[config.mk]
export PLATFORM = ihp-sg13g2
export DESIGN_NAME = usb3_fifo_reader
export DESIGN_NICKNAME = d
export VERILOG_FILES = /design/src/rtl/usb3_fifo_reader.sv
export SDC_FILE = /design/constraint.sdc
export NUM_CORES = 1
export LEC_CHECK = 0
export CAP_MARGIN = 20
export CORE_ASPECT_RATIO = 0.7
export CORE_MARGIN = 24
export CORE_UTILIZATION = 30
export DETAILED_ROUTE_END_ITERATION = 10
export DONT_BUFFER_PORTS = 1
export PLACE_DENSITY = 0.45
export SLEW_MARGIN = 25
export SYNTH_ARGS = -nofsm -noshare
export SYNTH_HDL_FRONTEND = slang
export SYNTH_SLANG_ARGS = --single-unit
[constraint.sdc]
create_clock -name clk -period 1.55 [get_ports clk]
set_input_delay 0.155 -clock clk [delete_from_list [all_inputs] [get_ports clk]]
set_output_delay 0.155 -clock clk [all_outputs]
set_load 0.1 [all_outputs]
[src/rtl/usb3_fifo_reader.sv]
// FX3 slave-FIFO read master: waits for FLAGA, reads one BURST_LEN-word burst and tags each word with code 6.
// Outputs are registered from next_state, so a state's strobes are live on the cycle it is entered.
module usb3_fifo_reader #(
  parameter int         BURST_LEN  = 256,
  parameter int         RD_LATENCY = 2,
  parameter int         HOLDOFF    = 4,
  parameter logic [1:0] FIFO_ADDR  = 2'b11
) (
  input  logic        clk,
  input  logic        rst,
  input  logic        en,
  input  logic        USB3_FLAGA,
  input  logic [31:0] USB3_DQ,
  output logic        USB3_SLCS_N,
  output logic        USB3_SLOE_N,
  output logic        USB3_SLRD_N,
  output logic        USB3_SLWR_N,
  output logic [1:0]  USB3_A,
  output logic [31:0] data,
  output logic [3:0]  usb_rd_state,
  output logic        burst_done,
  output logic [15:0] burst_count
);

  typedef enum logic [3:0] {
    S_IDLE  = 4'd0,
    S_SEL   = 4'd1,
    S_OE    = 4'd2,
    S_RD    = 4'd3,
    S_FILL  = 4'd4,
    S_FILL2 = 4'd5,
    S_DATA  = 4'd6,
    S_END   = 4'd7,
    S_HOLD  = 4'd8
  } state_t;

  localparam logic [16:0] ISSUE_MAX = 17'(BURST_LEN);
  localparam logic [15:0] CAP_LAST  = 16'(BURST_LEN - 1);
  localparam logic [2:0]  LAT_LAST  = 3'(RD_LATENCY - 1);
  localparam logic [3:0]  HOLD_LAST = 4'(HOLDOFF - 1);

  state_t      state, next_state;
  logic [16:0] issue_cnt, issue_nxt;
  logic [15:0] cap_cnt;
  logic [2:0]  lat_cnt;
  logic [3:0]  hold_cnt;
  logic        cs_nxt, oe_nxt, rd_nxt;

  always_comb begin
    next_state = state;
    case (state)
      S_IDLE: if (en && USB3_FLAGA) next_state = S_SEL;
      S_SEL:  next_state = S_OE;
      S_OE:   next_state = S_RD;
      S_RD, S_FILL, S_FILL2: begin
        if (lat_cnt == LAT_LAST)  next_state = S_DATA;
        else if (state == S_FILL) next_state = S_FILL2;
        else                      next_state = S_FILL;
      end
      S_DATA: if (cap_cnt == CAP_LAST) next_state = S_END;
      S_END:  next_state = S_HOLD;
      S_HOLD: if (hold_cnt == HOLD_LAST) next_state = S_IDLE;
      default: next_state = S_IDLE;
    endcase
  end

  // The read strobe is cut by issued count, not by state, so the pipeline drains in DATA with SLRD_N high.
  always_comb begin
    issue_nxt = issue_cnt + {16'd0, ~USB3_SLRD_N};
    cs_nxt    = next_state inside {S_SEL, S_OE, S_RD, S_FILL, S_FILL2, S_DATA};
    oe_nxt    = next_state inside {S_OE, S_RD, S_FILL, S_FILL2, S_DATA};
    rd_nxt    = (next_state inside {S_RD, S_FILL, S_FILL2, S_DATA}) && (issue_nxt < ISSUE_MAX);
  end

  always_ff @(posedge clk) begin
    if (rst) begin
      state       <= S_IDLE;
      issue_cnt   <= '0;
      cap_cnt     <= '0;
      lat_cnt     <= '0;
      hold_cnt    <= '0;
      USB3_SLCS_N <= 1'b1;
      USB3_SLOE_N <= 1'b1;
      USB3_SLRD_N <= 1'b1;
      USB3_A      <= 2'b00;
      data        <= '0;
      burst_done  <= 1'b0;
      burst_count <= '0;
    end else begin
      state       <= next_state;
      issue_cnt   <= (state == S_IDLE) ? 17'd0 : issue_nxt;
      cap_cnt     <= (state == S_DATA) ? cap_cnt + 16'd1 : 16'd0;
      lat_cnt     <= (state inside {S_RD, S_FILL, S_FILL2}) ? lat_cnt + 3'd1 : 3'd0;
      hold_cnt    <= (state == S_HOLD) ? hold_cnt + 4'd1 : 4'd0;
      USB3_SLCS_N <= ~cs_nxt;
      USB3_SLOE_N <= ~oe_nxt;
      USB3_SLRD_N <= ~rd_nxt;
      USB3_A      <= cs_nxt ? FIFO_ADDR : 2'b00;
      if (next_state == S_DATA) data <= USB3_DQ;
      burst_done  <= (next_state == S_END);
      if (next_state == S_END) burst_count <= burst_count + 16'd1;
    end
  end

  assign usb_rd_state = state;
  assign USB3_SLWR_N  = 1'b1;

endmodule
# Yosys cells after proc, flatten, opt, wreduce, memory -nomap -nowiden
# Cells that the tools add are included.
# W data, S select, Z words.
# op_classes
magnitude_cmp	1
n_reduce_logical	12
add_sub_neg	5
bitwise_logic	7
mux	7
eq_ne	18
# ops
operator	count
$add A16 B1 Y16 const B	2
$eq A4 B3 Y1 const B	8
$pmux W4 S7	1
$eq A4 B2 Y1 const B	5
$add A17 B1 Y17	1
$lt A17 B9 Y1 const B	1
$eq A16 B8 Y1 const B	1
$mux W4	3
$eq A4 B1 Y1 const B	2
$reduce_or A2 Y1	4
$not A1 Y1	7
$reduce_bool A6 Y1	1
$reduce_bool A5 Y1	1
$add A4 B1 Y4 const B	1
$eq A4 B4 Y1 const B	1
$logic_not A4 Y1	1
$mux W2	2
$reduce_bool A4 Y1	1
$add A3 B1 Y3 const B	1
$eq A3 B1 Y1 const B	1
$reduce_bool A3 Y1	1
$reduce_or A3 Y1	1
$logic_and A1 B1 Y1	2
$mux W1	1
# word_totals
ff_bits	98
word_cells	62
input_bits	36

# Logic depth before layout (Yosys ltp)
# Gate-level depths: netlist (run 1).
# depth
depth_word	8
mapped_depth	8
mapped_depth_nobuf	5

# Worst setup path before layout (run 1)
# OpenSTA, ideal clock, no wires.
# synth_path
path_kind	register to register
startpoint	register state[0], in the netlist usb_rd_state[0]
endpoint	register data[10]
setup_slack_ns	-0.082
path_buffers	3
stages_incl_launch_ff	9
t_arrival_ns	1.510
period_less_slack_ns	1.632
setup_ns	0.122
cell_sequence	dfrbpq_1 -> buf_8 -> nor2_1 -> and4_1 -> buf_4 -> and2_1 -> nor3_2 -> buf_8 -> mux2_1
# synth_via
elab_chain_cells	5
word_cells_on_any_way	17
classes_between	eq/ne: 9; mux: 6; reduce/logical: 2
# synth_rtl
element	line	source
from (decl)	42	state_t state, next_state;
from (signal assigned)	90	state <= next_state;
$eq A4 B3 Y1	51, 57	
$mux W1	57	else if (state == S_FILL) next_state = S_FILL2;
$mux W2	56	if (lat_cnt == LAT_LAST) next_state = S_DATA;
$pmux W4 S7 (*)	51	case (state)
$eq A4 B3 Y1 (*)	99	if (next_state == S_DATA) data <= USB3_DQ;
to (signal assigned)	86	data <= '0;
to (signal assigned)	99	
to (decl)	19	output logic [31:0] data,
# Mark *: on every way between the ends. The rest lies on a longest branch, timed or not.
# A chain may end at the register's enable or synchronous reset.

# Final worst setup path (run 1)
# layout_path
startpoint	register cap_cnt[12]
endpoint	register burst_count[14]
# layout_via
elab_chain_cells	4
# layout_rtl
element	line	source
from (decl)	44	logic [15:0] cap_cnt;
from (signal assigned)	92	cap_cnt <= (state == S_DATA) ? cap_cnt + 16'd1 : 16'd0;
$eq A16 B8 Y1	60	S_DATA: if (cap_cnt == CAP_LAST) next_state = S_END;
$mux W4	60	
$pmux W4 S7	51	
$eq A4 B3 Y1	101	if (next_state == S_END) burst_count <= burst_count + 16'd1;
to (signal assigned)	101	
to (decl)	22	output logic [15:0] burst_count
# Every way passes these cells.

==> results of run 1 <==
==> worst max-delay path: stages, from the launching register on <==
cell	delay (ns)
dfrbpq_1	0.20
nor4_1	0.18
and4_1	0.23
buf_1	0.15
and4_1	0.27
nand4_1	0.16
a21oi_1	0.12
==> cell families after synthesis <==
logic type,Yosys count,synth area share
other cells,1,0.0008282
xor+xnor,39,0.06460
compound gates,33,0.03602
flops,97,0.5422
buf+inv,41,0.04721
simple gates,232,0.2408
mux,33,0.06832
==> per-stage QoR <==
| stage | instances | total power (W) |
|---|---|---|
| 2_1_floorplan | 573 | 0.003959 |
| 3_3_place_gp | 619 | 0.004006 |
| 4_1_cts | 652 | 0.006425 |
| 6_report | 662 | 0.006346 |
| 5_1_grt | 662 | 0.006555 |
| 3_5_place_dp | 619 | 0.004008 |
==> Yosys cell counts, types with 4 or more instances <==
library cell  number
dfrbpq_1          97
nor2b_1           70
nor2_1            53
mux2_1            33
nand2_1           24
xor2_1            22
nand3_1           20
buf_1             17
xnor2_1           17
o21ai_1           15
a21oi_1           13
nand4_1           12
inv_1             11
nor3_1            11
and2_1             8
buf_8              7
nand3b_1           7
and3_1             5
a21o_1             4
buf_2              4
nor4_1             4
==> per-layer routing <==
layer / global-route usage / up-vias / routed length, um / share of wire
Metal1: - / 1916 / - / -
Metal2: 0.1070 / 1493 / 8481 / 0.53
Metal3: 0.07429 / 39 / 7279 / 0.46
Metal4: 0 / 0 / 233 / 0.015
Metal5: 0 / - / 0 / 0
==> final cells by class <==
cell class | instances | area share
clock buffers | 17 | 0.07045
clock inverters | 15 | 0.007677
inverters | 11 | 0.005629
multi-input cells | 337 | 0.3376
flip-flops and latches | 97 | 0.4473
tie cells | 98 | 0.06687
repair buffers | 87 | 0.06448
==> state kept, by name (all words and copies together) (netlist names), 3 cells and up <==
signal	cells
cap_cnt	16
lat_cnt	3
usb_rd_state	4
data	32
burst_count	16
issue_cnt	17
hold_cnt	4
==> path summary, 6_finish.rpt <==
path / startpoint / to / slack (ns) / depth (start not counted)
min reg2reg: lat_cnt[0] / lat_cnt[0] / 0.28 / 1
max: cap_cnt[12] / burst_count[14] / 0.10 / 6
max reg2reg: cap_cnt[12] / burst_count[14] / 0.10 / 6
min: rst / burst_count[6] / 0.007 / 3
==> where the power goes <==
group	total, W	internal (W)	switching (W)
clock network	0.00236	0.00157	0.000787
logic	0.000481	0.000142	0.000338
registers	0.00350	0.00347	0.0000366
==> what timing repair did <==
item	4_1_cts	5_1_grt
setup buffers	0	7
endpoints found under the setup margin	0	12
hold endpoints to repair	15	0
hold buffers	1	0
==> results.md, run 1 <==
- Final Max Slew Viols: 0
- Post-detail-place hpwl: 12,210 um
- Post-route DRC: 0
- Area contributors post-synth: dfrbpq_1 (54%), nor2b_1 (7.2%), mux2_1 (6.8%), nor2_1 (4.4%), xor2_1 (3.6%)
- GR Util All Layers: 0.04443
- Placement Rows: 37
- Final core utilization: 0.3728
- Worst-skew pair later-pin latency: 0.30 ns
- Total global routing overflow: 0
- Post-Place Cell Area: 9716 um2
- Setup violators final: 0
- Reg clk slew, reported paths: 0.03 ns
- Routability cong.: 0.4964
- Syn_area_per_cell: 18.41 um2
- Max cap viols: 0
- Layout net count: 685
- Port Buffers: 0
- Max-slew headroom: 0.7885
- Violated checks: fanout limit
- Die Area: 48,180 um2
- Most common flop cell mapped by yosys: dfrbpq_1
- Setup_tns: 0 ns
- Diode count: 0
- Synth unique cells: 33
- Cell area after layout: 10,640 um2
- Ys Warns: 1
- Seq/Total Area, Yosys: 0.5422
- CTS tree: built
- DRT Pass-1 Iters: 4
- Initial antenna violation count: 0
- Syn Inst Count: 476
- Max-fanout violation count: 1
- Synth Register Bits: 97
- Area leader, netlist: dfrbpq_1
- CP Data Arrival Time: 1.60 ns
- Share of the synthesized area in the top cell type: 0.5422
- Mapped Area: 8764 um2
- Clk_skew: 0.007236 ns
- Initial Util: 0.3072
- Die width: 252.3 um
- P&R area growth vs syn: 21.37%
- Max Root-Sink Buffers: 2
- Vias in the first global route: 3,653
- Final worst path period share: 0.9354
- DRT iter0 DRCs: 76
- Slew @ Worst Pin: 0.5302 ns
- H-tree depth: 4
- Register area: 4757 um2
- First-pass GRT wire length: 24,470 um
- Multi-input logic area: 3591 um2
- Tap cells: 0
- Vias/cell: 5.208
- Core ar.: 28,530 um2
- CTS buffer count: 17
- Vias: 3,448
- DP Worst Slack: 0.1233 ns
- Routed Antenna Nets: 0
- RSZ-0062 raised after global routing: false
- Largest net degree at the start of global routing: 78
- IO Pins: 95
- WL/cell: 24.16 um
- Clock sink count: 97
- Setup ws final: 0.1001 ns
- Critical path type: register to register
- Final Hold Vio Count: 0
- Routed WL: 15,990 um
- CTS root buf: buf_8
- Filler cell count in the final layout: 1,823
- Crit. End Element: register
- Hold/Removal Path Class: input port to register
- Share of layout cells above drive strength 1: 0.05438
- Run status: finished with violations
- Leakage: 1161 nW
- Minimum clock period: 1.450 ns
- Most common cell after layout, fill and taps aside: tiehi
- Die Ht: 191.0 um
- Commonest cells after routing, fill and taps aside: tiehi (98), dfrbpq_1 (94), buf_1 (75)
- Critical path launch point type: register
- Max Fanout on Critical Path: 6
- Fmax: 0.6897 GHz
- Peak supply drop: 10.46 mV
- Power Dens Cells: 596.7 nW/um2
- CTS-repair resized insts: 0
- WP data required: 1.70 ns
- Min Hold Slack: 0.006631 ns
Note: power is estimated with default switching activity, not from simulation.
==> run 2: changes to the inputs <==
==> constraint.sdc (replaced) <==
create_clock -name clk -period 1.55 [get_ports clk]
set_input_delay 0.155 -clock clk [delete_from_list [all_inputs] [get_ports clk]]
set_output_delay 0.155 -clock clk [all_outputs]
set_load 0.005 [all_outputs]
==> run 2 against run 1 <==
  * The flow still finishes with violations (fanout limit)
  * Via count fell by 4.8%
  * Sequential share of layout area rose by 1.7 points
  * Global-route usage fell by 0.11 points
  * Clock skew rose by 0.0038 ns
  * Utilization fell by 1.4 points
  * Routed wire length fell by 2.8%
  * Maximum frequency rose by 0.31%
  * Total power fell by 4.1%
==> results.md, run 2 (synthesized netlist as in run 1, its figures left out) <==
- Post-route DRC: 0 (unchanged)
- GRT Metal3 Usage: 0.07457 (+0.0002793)
- IO Pins: 95 (unchanged)
- WL Metal2: 8274 um (-2.4%)
- Routed wl Metal3: 7239 um (-0.55%)
- CTS tree: built
- Violated checks: fanout limit
- H-tree depth: 4 (unchanged)
- Minimum clock period: 1.445 ns (-0.004421 ns)
- Tap cells: 0 (unchanged)
- Worst-skew pair later-pin latency: 0.30 ns (about the same)
- Gr busiest metal: Metal2
- Clk_skew: 0.01099 ns (+0.003754 ns)
- Register area: 4752 um2 (-0.11%)
- Max cap viols: 0 (unchanged)
- Int Pwr: 0.005156 W (-0.51%)
- Number of flip-flops in the largest register: 32 (unchanged)
- DRT Pass-1 Iters: 4 (unchanged)
- CTS buffer count: 17 (unchanged)
- Clock sink count: 97 (unchanged)
- Sw Pwr: 0.0009298 W (-20%)
- CTS root buf: buf_8
- Reg2reg path depth: 6 (unchanged)
- Worst r2r dst: data[1]
- Max Root-Sink Buffers: 2 (unchanged)
- WP data required: 1.73 ns (+0.03 ns)
- Critical path type: register to register
- WL/cell: 25.45 um (+5.3%)
- Sequential Power Share: 0.575 (+0.023)
- Final worst path period share: 0.9326 (-0.002852)
- Vias in the first global route: 3,419 (-6.4%)
- Leakage: 1187 nW (+2.2%)
- Routability cong.: 0.4924 (-0.81%)
- Hold Crit Start: rst
- Clock Power Share: 0.389 (+0.017)
- Reg-to-reg startpoint: lat_cnt[0]
- Crit. End Element: register
- Vias: 3,282 (-4.8%)
- Die Area: 48,180 um2 (unchanged)
- Setup_tns: 0 ns (unchanged)
- Global Route Metal2 Usage: 0.1016 (-0.005447)
- Die Ht: 191.0 um (unchanged)
- DRT iter0 DRCs: 101 (+33%)
- Vias/cell: 5.372 (+3.1%)
- Run status: finished with violations
- Post-Place Cell Area: 9371 um2 (-3.5%)
- Final Max Slew Viols: 0 (unchanged)
- P&R area growth vs syn: 16.85%
- Critical path launch point type: register
- Fmax: 0.6918 GHz (+0.31%)
- Power Dens Cells: 594.4 nW/um2 (-0.37%)
- Total global routing overflow: 0 (unchanged)
- Placement Rows: 37 (unchanged)
- Max-slew headroom: 0.8623 (+0.07375)
- Setup violators final: 0 (unchanged)
- Core ar.: 28,530 um2 (unchanged)
- Reg clk slew, reported paths: 0.03 ns (about the same)
- Multi-input logic area: 3591 um2 (unchanged)
- Largest Register: data
- Total power: 0.006087 W (-4.1%)
- Initial Util: 0.3072 (unchanged)
- Hold Path Cell Cnt: 3 (unchanged)
- Die width: 252.3 um (unchanged)
- Peak supply drop: 10.72 mV (+2.5%)
- Routed WL: 15,550 um (-2.8%)
- Final core utilization: 0.3589 (-0.01386)
- Post-detail-place hpwl: 11,860 um (-2.8%)
- Worst Setup SP: lat_cnt[0]
- Hold/Removal Path Class: input port to register
- CP Data Arrival Time: 1.63 ns (+0.03 ns)
- Layout net count: 634 (-7.4%)
- Max Fanout on Critical Path: 8 (+2)
- Sw frac: 0.1527 (-0.03040)
- Diode count: 0 (unchanged)
- Largest net degree at the start of global routing: 78 (unchanged)
- GR Util All Layers: 0.04332 (-0.001109)
- R2R setup slack: 0.10 ns (about the same)
- RSZ-0062 raised after global routing: false
- Metal4 wire len: 36 um (-85%)
- Routing usage on Metal4: 0 (unchanged)
- WHS Endpoint: burst_count[6]
- CTS-repair resized insts: 0 (unchanged)
- Port Buffers: 0 (unchanged)
- Share of layout cells above drive strength 1: 0.04583 (-0.008554)
- First-pass GRT wire length: 23,710 um (-3.1%)
- Slew @ Worst Pin: 0.3453 ns (-0.1849 ns)
- Cell area after layout: 10,240 um2 (-3.7%)
- Regs by FF count: data x32, issue_cnt x17
- Max-fanout violation count: 1 (unchanged)
- Filler cell count in the final layout: 1,820 (-0.16%)
- Routed Antenna Nets: 0 (unchanged)
- Initial antenna violation count: 0 (unchanged)
- Final Hold Vio Count: 0 (unchanged)
- Most common cell after layout, fill and taps aside: tiehi
- Logic pwr share: 0.037 (-0.039)
- Commonest cells after routing, fill and taps aside: tiehi (98), dfrbpq_1 (97), nor2b_1 (70)
==> run 2: changes by cell type in the layout (fill, tap and decap cells not counted), sizes merged <==
| cell | change |
|---|---|
| buf | -51 |
==> run 2: worst max path at each step <==
stage	end	slack, ns	cells past startpoint
after floorplan	data[10]	0.27	8
after global placement	data[13]	0.08	6
after detailed placement	data[13]	0.08	6
after CTS	data[1]	0.08	6
after global routing	data[9]	0.002	6
final	data[1]	0.10	6
==> run 2: layout make-up <==
class | instances | area share
Timing Repair Buffer | 36 | 0.02888
Clock buffer | 17 | 0.07317
Tie cell | 98 | 0.06945
Inverter | 11 | 0.005847
Multi-Input combinational cell | 337 | 0.3506
Sequential cell | 97 | 0.4640
Clock inverter | 15 | 0.007973
==> run 2: layer usage <==
metal,vias to the layer above,part of all wire
Metal4,0,0.0023
Metal5,-,0
Metal1,1823,-
Metal2,1442,0.53
Metal3,17,0.47
==> run 2: power groups by stage <==
stage               combinational, W  sequential, W  clock [W]
global placement            0.000214        0.00353          0
floorplan                   0.000215        0.00352          0
global route                0.000249        0.00350    0.00254
detailed placement          0.000217        0.00353          0
finish                      0.000224        0.00350    0.00237
CTS                         0.000224        0.00350    0.00244
==> run 2: repair_timing <==
action                                 4_1_cts  5_1_grt
setup buffers                                0        1
setup endpoints to repair                    0        8
endpoints found under the hold margin       15        0
hold buffers                                 1        0
==> run 2: critical path: stages, from the launching register on <==
cell and delay, ns:
dfrbpq_1 0.21, nand2b_1 0.14, nor3_1 0.16, o21ai_1 0.11, nor3_2 0.30, buf_2 0.23
mux2_1 0.19
==> run 2: through the flow <==
step	setup slack, ns	hold WS (ns)	instances
4_1_cts	0.08061	0.02138	608
6_report	0.1045	0.008507	611
2_1_floorplan	0.2714	0.2560	573
3_3_place_gp	0.08289	0.2603	575
3_5_place_dp	0.07789	0.2582	575
5_1_grt	0.001871	0.01201	611
==> run 3: changes to the inputs <==
--- a/config.mk
+++ b/config.mk
@@ -7,11 +7,12 @@
 export LEC_CHECK = 0
 export CAP_MARGIN = 20
 export CORE_ASPECT_RATIO = 0.7
-export CORE_MARGIN = 24
+export CORE_MARGIN = 20
 export CORE_UTILIZATION = 30
 export DETAILED_ROUTE_END_ITERATION = 10
 export DONT_BUFFER_PORTS = 1
 export PLACE_DENSITY = 0.45
+export RECOVER_POWER = 50
 export SLEW_MARGIN = 25
 export SYNTH_ARGS = -nofsm -noshare
 export SYNTH_HDL_FRONTEND = slang
==> run 3 against run 2 <==
  * Clock-buffer cell count stayed put
  * The run still ends with fanout limit unresolved
  * Critical endpoint is now burst_count[14]
  * Worst hold slack worse by 0.0012 ns
  * Register-to-register slack better by 0.05 ns
  * Via count is 1.7% lower
==> results.md, run 3 (synthesized netlist as in run 1, its figures left out) <==
- Run status: finished with violations
- Violated checks: fanout limit
- Post-route DRC: 0 (unchanged)
- Clock Power Share: 0.387 (-0.002)
- Placed cells: 569 (-1.0%)
- WHS Endpoint: burst_count[4]
- WP data required: 1.72 ns (about the same)
- Final worst path period share: 0.9002 (-0.03239)
- Int Pwr: 0.005155 W (about the same)
- Hold Crit Start: rst
- Hold Path Cell Cnt: 2 (-1)
- P&R area growth vs syn: 16.21%
- Max Root-Sink Buffers: 2 (unchanged)
- H-tree depth: 4 (unchanged)
- Max-slew headroom: 0.8909 (+0.02866)
- DRT iter0 DRCs: 124 (+23%)
- GR Util All Layers: 0.04536 (+0.002037)
- Critical path type: register to register
- Commonest cells after routing, fill and taps aside: tiehi (98), dfrbpq_1 (97), nor2b_1 (70)
- Max cap viols: 0 (unchanged)
- Final Hold Vio Count: 0 (unchanged)
- Post-detail-place hpwl: 11,400 um (-3.9%)
- Reg clk slew, reported paths: 0.03 ns (about the same)
- WL/cell: 24.69 um (-3.0%)
- Worst-skew pair later-pin latency: 0.29 ns (about the same)
- Non-Filler Instances: 604 (-1.1%)
- Port Buffers: 0 (unchanged)
- Routed Antenna Nets: 0 (unchanged)
- Leakage: 1188 nW (+0.15%)
- Core ar.: 28,530 um2 (unchanged)
- Crit. End Element: register
- Max-fanout violation count: 1 (unchanged)
- Die Area: 44,700 um2 (-7.2%)
- CTS tree: built
- Sw frac: 0.1502 (-0.002553)
- Minimum clock period: 1.395 ns (-0.05020 ns)
- R2R setup slack: 0.15 ns (+0.05 ns)
- Routed WL: 14,920 um (-4.1%)
- Final Max Slew Viols: 0 (unchanged)
- Most common cell after layout, fill and taps aside: tiehi
- DRT Pass-1 Iters: 4 (unchanged)
- Fmax: 0.7167 GHz (+3.6%)
- IO Pins: 95 (unchanged)
- Placement Rows: 37 (unchanged)
- Tap cells: 0 (unchanged)
- Initial antenna violation count: 0 (unchanged)
- RSZ-0062 raised after global routing: false
- Diode count: 0 (unchanged)
- Logic pwr share: 0.036 (about the same)
- Share of layout cells above drive strength 1: 0.04139 (-0.004436)
- Reg2reg path depth: 7 (+1)
- Largest net degree at the start of global routing: 78 (unchanged)
- Regs by FF count: data x32, issue_cnt x17
- Vias/cell: 5.343 (-0.54%)
- Largest Register: data
- First-pass GRT wire length: 22,870 um (-3.5%)
- Sw Pwr: 0.0009113 W (-2.0%)
- Filler cell count in the final layout: 1,828 (+0.44%)
- Setup_tns: 0 ns (unchanged)
- Max Fanout on Critical Path: 7 (-1)
- Total global routing overflow: 0 (unchanged)
- Reg-to-reg startpoint: cap_cnt[12]
- Critical path launch point type: register
- Routability cong.: 0.4938 (+0.28%)
- Die width: 244.3 um (-3.2%)
- Initial Util: 0.3072 (unchanged)
- Slew @ Worst Pin: 0.2734 ns (-0.07186 ns)
- Power Dens Cells: 595.8 nW/um2 (+0.23%)
- Worst Setup SP: cap_cnt[12]
- Setup violators final: 0 (unchanged)
- CTS buffer count: 17 (unchanged)
- Vias in the first global route: 3,478 (+1.7%)
- Post-CTS Setup Bufs: 0 (unchanged)
- Clock sink count: 97 (unchanged)
- Hold/Removal Path Class: input port to register
- Die Ht: 183.0 um (-4.2%)
- CP Data Arrival Time: 1.56 ns (-0.07 ns)
- Worst r2r dst: burst_count[14]
- Clk_skew: 0.004084 ns (-0.006906 ns)
- Number of flip-flops in the largest register: 32 (unchanged)
- Sequential Power Share: 0.577 (+0.002)
- Peak supply drop: 9.236 mV (-14%)
- CTS root buf: buf_8
- Layout net count: 627 (-1.1%)
- Vias: 3,227 (-1.7%)
## run 3: power by group through the flow
stage,logic (W),clock network (W),registers (W)
after global routing,0.000247,0.00252,0.00350
after detailed placement,0.000214,0,0.00353
final,0.000221,0.00235,0.00350
after floorplan,0.000215,0,0.00352
after CTS,0.000221,0.00243,0.00350
after global placement,0.000212,0,0.00354
## run 3: area by class of cell
type / instances / area (um2) / area share
Clock buffer: 17 / 749.3 / 0.07358
Clock inverter: 15 / 81.65 / 0.008017
Inverter: 11 / 59.88 / 0.005879
Multi-Input combinational cell: 337 / 3591 / 0.3526
Sequential cell: 97 / 4752 / 0.4666
Tie cell: 98 / 711.2 / 0.06984
Timing Repair Buffer: 29 / 239.5 / 0.02352
## run 3: per-stage QoR
stage                       util  hold WS, ns  setup WS, ns  cell area (um2)  power, W
after global routing      0.3569      0.02173       0.03085            10180  0.006274
after detailed placement  0.3267       0.2466        0.1523             9322  0.003749
final                     0.3569     0.007319        0.1547            10180  0.006068
after CTS                 0.3564      0.01491        0.1276            10170  0.006151
after floorplan                -       0.2560        0.2714             9468  0.003731
after global placement    0.3267       0.2452        0.1459             9322  0.003748
## run 3: timing repair
item	in CTS	in global routing
hold buffers	1	0
endpoints found under the hold margin	15	0
gates resized for setup	0	0
## run 3: per-layer routing
layer	GRT usage	up-vias	wire [um]
Metal5	0	-	0
Metal4	0	0	9
Metal3	0.08217	2	7159
Metal2	0.1007	1422	7746
Metal1	-	1803	-
## run 3: worst max path at each step
stage	to	slack, ns	depth (start not counted)
after floorplan	data[10]	0.27	8
after CTS	burst_count[12]	0.13	7
after global routing	burst_count[12]	0.03	7
after global placement	burst_count[12]	0.15	7
final	burst_count[14]	0.15	7
after detailed placement	burst_count[9]	0.15	6
## run 3: critical path, stage by stage (launching register included)
cell and delay (ns):
dfrbpq_1 0.20, nor4_1 0.18, and4_1 0.22, nand4_1 0.20, buf_1 0.18, buf_1 0.12
o21ai_1 0.10, a21oi_1 0.07
